File: config.mk
export PLATFORM = asap7
export DESIGN_NAME = word_memory_bank
export DESIGN_NICKNAME = d
export VERILOG_FILES = /design/src/rtl/word_memory_bank.sv
export SDC_FILE = /design/constraint.sdc
export NUM_CORES = 1
export LEC_CHECK = 0
export BUFFER_PORTS_ARGS = -buffer_cell BUFx2_ASAP7_75t_R
export CORE_ASPECT_RATIO = 0.75
export CORE_MARGIN = 0.5
export CORE_UTILIZATION = 40
export CORNER = WC
export DETAILED_ROUTE_END_ITERATION = 10
export HOLD_SLACK_MARGIN = 5.0
export PLACE_DENSITY = 0.68
export SKIP_CTS_REPAIR_TIMING = 1
export SLEW_MARGIN = 40
export SYNTH_ARGS = -nofsm -noshare
export SYNTH_HDL_FRONTEND = slang
export SYNTH_SLANG_ARGS = --single-unit
File: constraint.sdc
# times in ps, capacitances in fF
create_clock -name clk -period 487 [get_ports clk]
set_clock_uncertainty 20 [all_clocks]
set_input_delay 97.4 -clock clk [delete_from_list [all_inputs] [get_ports clk]]
set_output_delay 97.4 -clock clk [all_outputs]
set_load 5 [all_outputs]
File: src/rtl/word_memory_bank.sv
// Purpose: DEPTH x WIDTH scratch store with one write port, one registered read port and a clear sequencer.
// Latency: reads return one cycle after rd_en; a clear keeps busy high for exactly DEPTH cycles.
// Backpressure: none; writes and reads are dropped while busy, and out-of-range writes are dropped.
module word_memory_bank #(
   parameter int WIDTH  = 8,
   parameter int DEPTH  = 16,
   parameter int ADDR_W = 4
) (
   input  logic              clk,
   input  logic              rst_n,
   input  logic              wr_en,
   input  logic [ADDR_W-1:0] wr_addr,
   input  logic [WIDTH-1:0]  wr_data,
   input  logic              rd_en,
   input  logic [ADDR_W-1:0] rd_addr,
   output logic [WIDTH-1:0]  rd_data,
   output logic              rd_valid,
   input  logic              clear,
   output logic              busy
);

   typedef enum logic {IDLE, CLEAR} state_t;

   // The bound is one bit wider than the address so DEPTH == 2**ADDR_W still compares correctly.
   localparam logic [ADDR_W:0]   DEPTH_X = (ADDR_W+1)'(DEPTH);
   localparam logic [ADDR_W-1:0] LAST    = ADDR_W'(DEPTH-1);

   state_t            state;
   logic [ADDR_W-1:0] cnt;
   logic [WIDTH-1:0]  mem [DEPTH];
   logic              wr_ok;
   logic              rd_ok;

   assign wr_ok = ({1'b0, wr_addr} < DEPTH_X);
   assign rd_ok = ({1'b0, rd_addr} < DEPTH_X);

   // Clear sequencer: walks cnt across every word once, then returns to IDLE.
   always_ff @(posedge clk or negedge rst_n) begin
      if (!rst_n) begin
         state <= IDLE;
         cnt   <= '0;
         busy  <= 1'b0;
      end else begin
         case (state)
            IDLE: begin
               cnt <= '0;
               if (clear) begin
                  state <= CLEAR;
                  busy  <= 1'b1;
               end
            end
            CLEAR: begin
               if (cnt == LAST) begin
                  state <= IDLE;
                  busy  <= 1'b0;
                  cnt   <= '0;
               end else begin
                  cnt <= cnt + 1'b1;
               end
            end
            default: begin
               state <= IDLE;
               busy  <= 1'b0;
               cnt   <= '0;
            end
         endcase
      end
   end

   // Array update: the clear sequencer owns the array while running; otherwise in-range writes land.
   always_ff @(posedge clk or negedge rst_n) begin
      if (!rst_n) begin
         for (int i = 0; i < DEPTH; i++) begin
            mem[i] <= '0;
         end
      end else if (state == CLEAR) begin
         mem[cnt] <= '0;
      end else if (wr_en && wr_ok) begin
         mem[wr_addr] <= wr_data;
      end
   end

   // Registered read: write-first on an address collision, zero for out-of-range addresses.
   always_ff @(posedge clk or negedge rst_n) begin
      if (!rst_n) begin
         rd_data  <= '0;
         rd_valid <= 1'b0;
      end else begin
         rd_valid <= 1'b0;
         if (state == IDLE && rd_en) begin
            rd_valid <= 1'b1;
            if (!rd_ok) begin
               rd_data <= '0;
            end else if (wr_en && wr_addr == rd_addr) begin
               rd_data <= wr_data;
            end else begin
               rd_data <= mem[rd_addr];
            end
         end
      end
   end

endmodule

==> reports/metrics.cfg, run 1 <==
[sta]
period_share=0.924
tns_ps=0
rsz0062_at_grt=no
finalSetupViolations=0
slew_headroom=0.609
worst_slew_pin_slew_ps=125
final_max_slew_viol_count=0
hold_ws_ps=14.7
setup_ws_ps=37.2
fmax_mhz=2220
hold_viol=0
min_period_ps=450

[detailed_routing]
post_drt_wl_per_cell_um=2.65
drt-initial-drc-count=412
num_vias=8220
via_per_inst=8.14
wirelength_mm=2.68
drc=0
antenna_left=0
drtPass1Iterations=4

[clock_tree]
cts_sinks=143
htree_levels=4
root_buffer=BUFx4
cts_tree=built
cts_buffers=17
clock_latency_ps=127
path_clk_slew_ps=23
clockBufferDepth=2

[worst_setup_path]
slowest_stage=DFFASRHQNx1
r2r_end=mem[35]$_DFFE_PN0P_
crit_start=state$_DFF_PN0_
cp_max_fo=9
cp-start-kind=flop
critical_path_class=flop to flop
worst_ep_arrival_time_ps=523
regToRegStartpoint=state$_DFF_PN0_
cp-end-kind=flop
reg2reg_depth=4
endpoint=mem[35]$_DFFE_PN0P_
slowest_delay_ps=135
worstPathCellList=AND4x1, AND3x1, BUFx2, AO22x1
cp_data_required_time_ps=560
r2r_slack_ps=37

[grt]
track_usage=0.103
grt_max_degree=61
grt_pass1_vias=6869
overflow=0
grt_pass1_wl_mm=4.01

[placed_design]
globalplace.congestion=0.587
io_buffers=30
place_hpwl_mm=1.77
place_area_um2=116
pre_cts_slack_ps=25.7
place_inst=973

[floorplan]
ios=31
die-height_um=15.6
fp.dieW_um=20.5
core_area_um2=283
fp.dieArea_um2=321
row_count=54
initial_utilization=0.403

[yosys]
synthArstFlopShare=1.00
synth_cell_types=28
synth-seq-cells=143
synth-main-ff-cell=DFFASRHQNx1
synth-seq-area-share=0.475
syn_area_per_cell_um2=0.139
syn_area_um2=114
ys_warn_count=1
netlist.area_leader.share=0.475
synthCells=823
synth_area_leader_cell=DFFASRHQNx1
synthTopCellsByArea=DFFASRHQNx1, AO32x1, BUFx2, OA211x2, NAND2x1

[job]
max_cap_viol_count=0

[cells_and_area]
antenna-diode-count=0
fin_nets=911
final_common_cell=INVx1
drive_gt1_frac=0.239
final_cell_mix=INVx1, DFFASRHQNx1, TIEHIx1, AO32x1, NAND2x1
syn_to_final_growth_pct=6.38
finish.utilization=0.429
final_cells=1010
fin_area_um2=121

[power]
powerDensity_nw_per_um2=6700
p_leak_nw=1080
finalPower_uw=814
vdd_drop_max_mv=2.32

[run_status]
status=finished clean

[worst_hold_path]
hold_class=input pin to flop

registers in the layout, summed over array words and instances, names as in the netlist:
signal    flops
cnt           4
mem         128
rd_valid      1
rd_data       8
state         1
busy          1
synth_stat cells (10+ instances only):
cell type    instances
OR3x1               12
OA33x2              16
BUFx2              139
BUFx3               14
AO32x1              96
AO22x1              32
INVx1              149
NAND2x1             80
OA21x2              13
NOR2x1              10
DFFASRHQNx1        143
OA211x2             72
where the power goes:
part	total, mW	internal (mW)	switching, mW
Combinational	0.245	0.104	0.141
Sequential	0.301	0.267	0.0333
Clock	0.268	0.160	0.107
cell families after synthesis:
| logic type | after synthesis | share of synthesized area |
|---|---|---|
| other | 1 | 0.000383 |
| AO/OA/AOI/OAI | 241 | 0.251 |
| buffers and inverters | 310 | 0.171 |
| AND/OR/NAND/NOR | 122 | 0.0947 |
| XOR/XNOR | 6 | 0.00843 |
| flip-flops | 143 | 0.475 |
worst max-delay path, delay by kind of cell (launching register included):
family                 cells  cell delay, ps
AOI/OAI and AO/OA          1              43
and+or+nand+nor            2             165
DFF                        1             135
buffers and inverters      1              50
worst min path at each step:
stage	start	end	slack (ps)	depth (start not counted)
4_1_cts	rst_n	mem[17]$_DFFE_PN0P_	-32	1
3_5_place_dp	mem[126]$_DFFE_PN0P_	mem[126]$_DFFE_PN0P_	79	2
3_3_place_gp	mem[9]$_DFFE_PN0P_	mem[9]$_DFFE_PN0P_	79	2
2_1_floorplan	rst_n	busy$_DFFE_PN0P_	49	0
5_1_grt	clear	state$_DFF_PN0_	7	3
6_report	clear	state$_DFF_PN0_	15	3
area by class of cell:
class | count | area [µm²]
Tie cell | 143 | 6.25
Multi-Input combinational cell | 369 | 40.4
Sequential cell | 143 | 54.2
Fill cell | 1359 | 162
Clock buffer | 25 | 4.71
Timing Repair Buffer | 66 | 5.66
Clock inverter | 6 | 0.525
Inverter | 150 | 6.58
Tap cell | 108 | 3.15
per-layer routing:
layer / global-route usage / up-vias / share of wire / wire length, µm
M3: 0.175 / 794 / 0.44 / 1170
M5: 0.0180 / 0 / 0.013 / 34
M7: 0 / - / 0 / 0
M2: 0.284 / 4608 / 0.39 / 1030
M1: - / 2773 / - / -
M6: 0 / 0 / 0 / 0
M4: 0.0322 / 45 / 0.17 / 442
Power figures use the tool's default switching activity.
==> run 2, diff against run 1 <==
- CAP_MARGIN: not set -> 20
- CORE_UTILIZATION: 40 -> 55
- MAX_ROUTING_LAYER: not set -> M5
- PLACE_DENSITY: 0.68 -> 0.84
==> run 2 against run 1 <==
Against the previous run: worst setup slack got worse by 13 ps; final area decreased by 0.26%; cell count decreased by 1.4%; largest cell class unchanged; via count decreased by 0.12%; register-to-register slack got worse by 13 ps.
==> reports/metrics.cfg, run 2 (synthesis results as in run 1) <==
[run_status]
status=finished clean

[worst_hold_path]
hold_class=input pin to flop
hold_start=clear
min_to=state$_DFF_PN0_
hold_depth=3  ; unchanged

[power]
p_int_uw=531  ; about the same
p_leak_nw=1080  ; about the same
pwr-share-comb=0.301  ; about the same
p_switching_uw=281  ; -0.10%
finalPower_uw=814  ; about the same
clockPowerShare=0.327  ; -0.002
pwr-share-seq=0.372  ; +0.002
powerDensity_nw_per_um2=6720  ; +0.24%
vdd_drop_max_mv=4.41  ; +90%
p_sw_frac=0.346  ; about the same

[floorplan]
initial_utilization=0.555  ; +0.152
core_area_um2=206  ; -27%
fp.dieArea_um2=238  ; -26%
die-height_um=13.5  ; -14%
fp.dieW_um=17.6  ; -14%
row_count=46  ; -15%
ios=31  ; unchanged

[worst_setup_path]
critPathTopFamily=flip-flops
regToRegStartpoint=state$_DFF_PN0_
critical_path_class=flop to flop
cp-start-kind=flop
cp_data_required_time_ps=558  ; -2 ps
worstPathCellList=NAND2x2, INVx2, NAND2x2, AO21x1, OA211x2
cp-end-kind=flop
path_buf_inv=1  ; unchanged
slowest_delay_ps=147  ; +12 ps
worst_ep_arrival_time_ps=534  ; +11 ps
reg2reg_depth=5  ; +1
cp_max_fo=10  ; +1
r2r_slack_ps=24  ; -13 ps
slowest_stage=DFFASRHQNx1
crit_top_cell=NAND2x2
r2r_end=rd_data[0]$_DFFE_PN0P_

[detailed_routing]
drtPass1Iterations=4  ; unchanged
wl_m2_um=850  ; -17%
via_per_inst=8.24  ; +1.3%
drt-initial-drc-count=356  ; -14%
wl_m3_mm=1.14  ; -2.3%
m4_wirelength_um=531  ; +20%
wirelength_mm=2.57  ; -3.8%
num_vias=8210  ; -0.12%
antenna_left=0  ; unchanged
drc=0  ; unchanged
post_drt_wl_per_cell_um=2.58  ; -2.5%

[sta]
fmax_mhz=2160  ; -2.8%
min_period_ps=463  ; +13.1 ps
finalSetupViolations=0  ; unchanged
tns_ps=0  ; unchanged
rsz0062_at_grt=no
slew_headroom=0.521  ; -0.0881
final_max_slew_viol_count=0  ; unchanged
worst_slew_pin_slew_ps=153  ; +28.2 ps
period_share=0.950  ; +0.0269
hold_viol=0  ; unchanged

[clock_tree]
cts_tree=built
clock_latency_ps=127  ; about the same
clockBufferDepth=2  ; unchanged
root_buffer=BUFx4
cts_sinks=143  ; unchanged
htree_levels=4  ; unchanged
cts_buffers=17  ; unchanged
path_clk_slew_ps=24  ; about the same

[placed_design]
place_inst=959  ; -1.4%
globalplace.congestion=0.676  ; +15%
io_buffers=30  ; unchanged
place_hpwl_mm=1.74  ; -1.4%

[cells_and_area]
final_common_cell=INVx1
fill_cells=990  ; -27%
antenna-diode-count=0  ; unchanged
finish.utilization=0.588  ; +0.160
final-seq-area_um2=54.2  ; unchanged
reg.largest.list=mem (128), rd_data (8), cnt (4)
final_cells=996  ; -1.4%
fin_nets=912  ; +0.11%
final_cell_mix=INVx1, DFFASRHQNx1, TIEHIx1, AO32x1, NAND2x1
syn_to_final_growth_pct=6.10
multi_input_area_um2=40.5  ; +0.14%
largest-register=mem
largest_reg_flops=128  ; unchanged
drive_gt1_frac=0.242  ; +0.00279

[job]
max_cap_viol_count=0  ; unchanged

[grt]
grt_pass1_vias=6669  ; -2.9%
track_usage=0.174  ; +0.0715
overflow=0  ; unchanged
grt_pass1_wl_mm=3.85  ; -3.9%
grt_max_degree=59  ; -3.3%

==> run 2: cell count changes in the layout (fill, tap and decap cells not counted), sizes merged <==
| cell | delta |
|---|---|
| BUF | +2 |
==> run 2: routing by layer <==
layer  share of wire  GRT usage  up-vias
M1                 -          -     2776
M2              0.33      0.368     4364
M3              0.44      0.228      998
M4              0.21     0.0454       72
M5             0.019     0.0254        0
M6                 0          -        0
M7                 0          -        -
==> run 2: worst register-to-register path, stage delays in order (launching register included) <==
cell         delay, ps
DFFASRHQNx1        147
NAND2x2             75
INVx2               57
NAND2x2             54
AO21x1              35
OA211x2             38
==> run 2: per-stage QoR <==
stage | hold slack (ps) | setup WS (ps) | area (µm²)
floorplan | 49.2 | 38.0 | 120
global placement | 78.8 | 14.5 | 115
detailed placement | 79.7 | 15.1 | 115
CTS | -30.5 | 8.47 | 120
global route | 4.95 | 17.9 | 121
finish | 11.5 | 24.1 | 121
==> run 2: final cells by class <==
type / count / share of cell area
Inverter: 150 / 0.0543
Tap cell: 92 / 0.0221
Multi-Input combinational cell: 369 / 0.334
Clock inverter: 6 / 0.00433
Clock buffer: 26 / 0.0392
Tie cell: 143 / 0.0516
Sequential cell: 143 / 0.447
Timing Repair Buffer: 67 / 0.0471
==> run 2: worst max path at each step <==
stage / start / to / slack, ps / depth (start not counted)
after floorplan: wr_addr[0] / rd_data[0]$_DFFE_PN0P_ / 38 / 8
after detailed placement: state$_DFF_PN0_ / rd_data[7]$_DFFE_PN0P_ / 15 / 5
after global routing: state$_DFF_PN0_ / mem[96]$_DFFE_PN0P_ / 18 / 4
after CTS: state$_DFF_PN0_ / rd_data[7]$_DFFE_PN0P_ / 8 / 5
after global placement: state$_DFF_PN0_ / rd_data[4]$_DFFE_PN0P_ / 15 / 5
final: state$_DFF_PN0_ / rd_data[0]$_DFFE_PN0P_ / 24 / 5
==> run 2: power by group through the flow <==
stage,clock network (mW),registers [mW],logic (mW)
floorplan,0,0.299,0.235
global route,0.277,0.305,0.255
finish,0.266,0.302,0.245
detailed placement,0,0.305,0.239
global placement,0,0.305,0.236
CTS,0.267,0.301,0.240
==> run 3, diff against run 2 <==
- CTS_CLUSTER_SIZE: not set -> 8
- PLACE_DENSITY: 0.84 -> 0.74
==> run 3 against run 2 <==
Against the previous run: count of clock-buffer cells in the layout shrank 5; die area is the same; worst hold slack lost 3.4 ps; sequential power is essentially flat; sequential share of layout area grew 0.25 points; register-to-register slack gained 6 ps; global-route usage shrank 0.74 points; critical path depth shrank 1; largest cell class unchanged.
==> reports/metrics.cfg, run 3 (synthesis results as in run 1) <==
[power]
clockPowerShare=0.318  ; -0.009
vdd_drop_max_mv=3.69  ; -16%
powerDensity_nw_per_um2=6590  ; -1.8%
p_switching_uw=284  ; +1.0%
p_leak_nw=1060  ; -1.3%
pwr-share-seq=0.376  ; +0.004
p_int_uw=509  ; -4.2%
finalPower_uw=794  ; -2.4%
pwr-share-comb=0.306  ; +0.005
p_sw_frac=0.358  ; +0.0121

[floorplan]
fp.dieArea_um2=238  ; unchanged
core_area_um2=206  ; unchanged
ios=31  ; unchanged
fp.dieW_um=17.6  ; unchanged
initial_utilization=0.555  ; unchanged
die-height_um=13.5  ; unchanged
row_count=46  ; unchanged

[run_status]
status=finished clean

[clock_tree]
clock_latency_ps=126  ; about the same
htree_levels=4  ; unchanged
clockBufferDepth=2  ; unchanged
cts_buffers=17  ; unchanged
cts_tree=built
path_clk_slew_ps=23  ; about the same
root_buffer=BUFx4
cts_sinks=143  ; unchanged

[sta]
slew_headroom=0.606  ; +0.0857
worst_slew_pin_slew_ps=126  ; -27.4 ps
period_share=0.939  ; -0.0115
rsz0062_at_grt=no
hold_viol=0  ; unchanged
finalSetupViolations=0  ; unchanged
fmax_mhz=2190  ; +1.2%
final_max_slew_viol_count=0  ; unchanged
min_period_ps=457  ; -5.59 ps
tns_ps=0  ; unchanged

[cells_and_area]
fin_nets=909  ; -0.33%
largest_reg_flops=128  ; unchanged
final_common_cell=INVx1
antenna-diode-count=0  ; unchanged
reg.largest.list=mem (128), rd_data (8), cnt (4)
final_cell_mix=INVx1, DFFASRHQNx1, TIEHIx1, AO32x1, NAND2x1
largest-register=mem
syn_to_final_growth_pct=5.50
final_cells=993  ; -0.30%
fin_area_um2=120  ; -0.57%
drive_gt1_frac=0.239  ; -0.00363

[placed_design]
place_area_um2=115  ; about the same
place_inst=957  ; -0.21%
place_hpwl_mm=1.68  ; -3.9%
globalplace.congestion=0.665  ; -1.6%
io_buffers=30  ; unchanged

[worst_setup_path]
endpoint=mem[33]$_DFFE_PN0P_
crit_start=state$_DFF_PN0_
cp_max_fo=9  ; -1
cp-start-kind=flop
critical_path_class=flop to flop
regToRegStartpoint=state$_DFF_PN0_
cp_data_required_time_ps=581  ; +22 ps
cp-end-kind=flop
reg2reg_depth=4  ; -1
r2r_slack_ps=30  ; +6 ps
r2r_end=mem[33]$_DFFE_PN0P_
worst_ep_arrival_time_ps=551  ; +17 ps

[detailed_routing]
via_per_inst=8.03  ; -2.6%
num_vias=7974  ; -2.9%
drc=0  ; unchanged
drt-initial-drc-count=307  ; -14%
antenna_left=0  ; unchanged
post_drt_wl_per_cell_um=2.50  ; -3.1%
wirelength_mm=2.49  ; -3.4%
drtPass1Iterations=4  ; unchanged

[job]
max_cap_viol_count=0  ; unchanged

[grt]
track_usage=0.167  ; -0.00736
grt_pass1_wl_mm=3.70  ; -3.9%
overflow=0  ; unchanged
grt_pass1_vias=6772  ; +1.5%
grt_max_degree=52  ; -12%

[worst_hold_path]
hold_class=input pin to asynchronous set/reset pin

-- run 3: worst min path at each step --
stage,end,slack (ps)
floorplan,busy$_DFFE_PN0P_,49
global placement,mem[62]$_DFFE_PN0P_,79
detailed placement,mem[26]$_DFFE_PN0P_,80
CTS,mem[58]$_DFFE_PN0P_,-42
global route,rd_data[6]$_DFFE_PN0P_,7
finish,rd_data[4]$_DFFE_PN0P_,8
-- run 3: metrics by stage --
| stage | worst slack [ps] | util | hold slack (ps) |
|---|---|---|---|
| after CTS | 41.0 | 0.583 | -41.7 |
| after global placement | 25.0 | 0.559 | 78.8 |
| final | 29.7 | 0.585 | 8.19 |
| after global routing | 25.1 | 0.585 | 7.25 |
| after detailed placement | 22.2 | 0.559 | 79.7 |
| after floorplan | 38.0 | - | 49.2 |
-- run 3: power groups by stage --
| stage | registers [mW] | logic (mW) | clock network (mW) |
|---|---|---|---|
| 2_1_floorplan | 0.299 | 0.235 | 0 |
| 3_3_place_gp | 0.302 | 0.237 | 0 |
| 3_5_place_dp | 0.303 | 0.239 | 0 |
| 4_1_cts | 0.299 | 0.239 | 0.253 |
| 5_1_grt | 0.302 | 0.254 | 0.261 |
| 6_report | 0.299 | 0.243 | 0.253 |
-- run 3: critical path: stages (launching register included) --
cell	delay (ps)
DFFASRHQNx1	125
AND4x1	89
AND3x1	85
NOR2x1	67
AO22x1	57
-- run 3: area by class of cell --
class	instances	area, µm²
Clock buffer	21	3.89
Clock inverter	11	1.01
Fill cell	1084	85.4
Inverter	150	6.58
Multi-Input combinational cell	369	40.4
Sequential cell	143	54.2
Tap cell	92	2.68
Tie cell	143	6.25
Timing Repair Buffer	64	5.45
-- run 3: routing by layer --
metal  GRT usage  part of all wire  routed length, µm
M6             -                 0                  0
M7             -                 0                  0
M3         0.236              0.46               1150
M5        0.0212             0.014                 34
M2         0.328              0.34                846
M4        0.0511              0.18                455
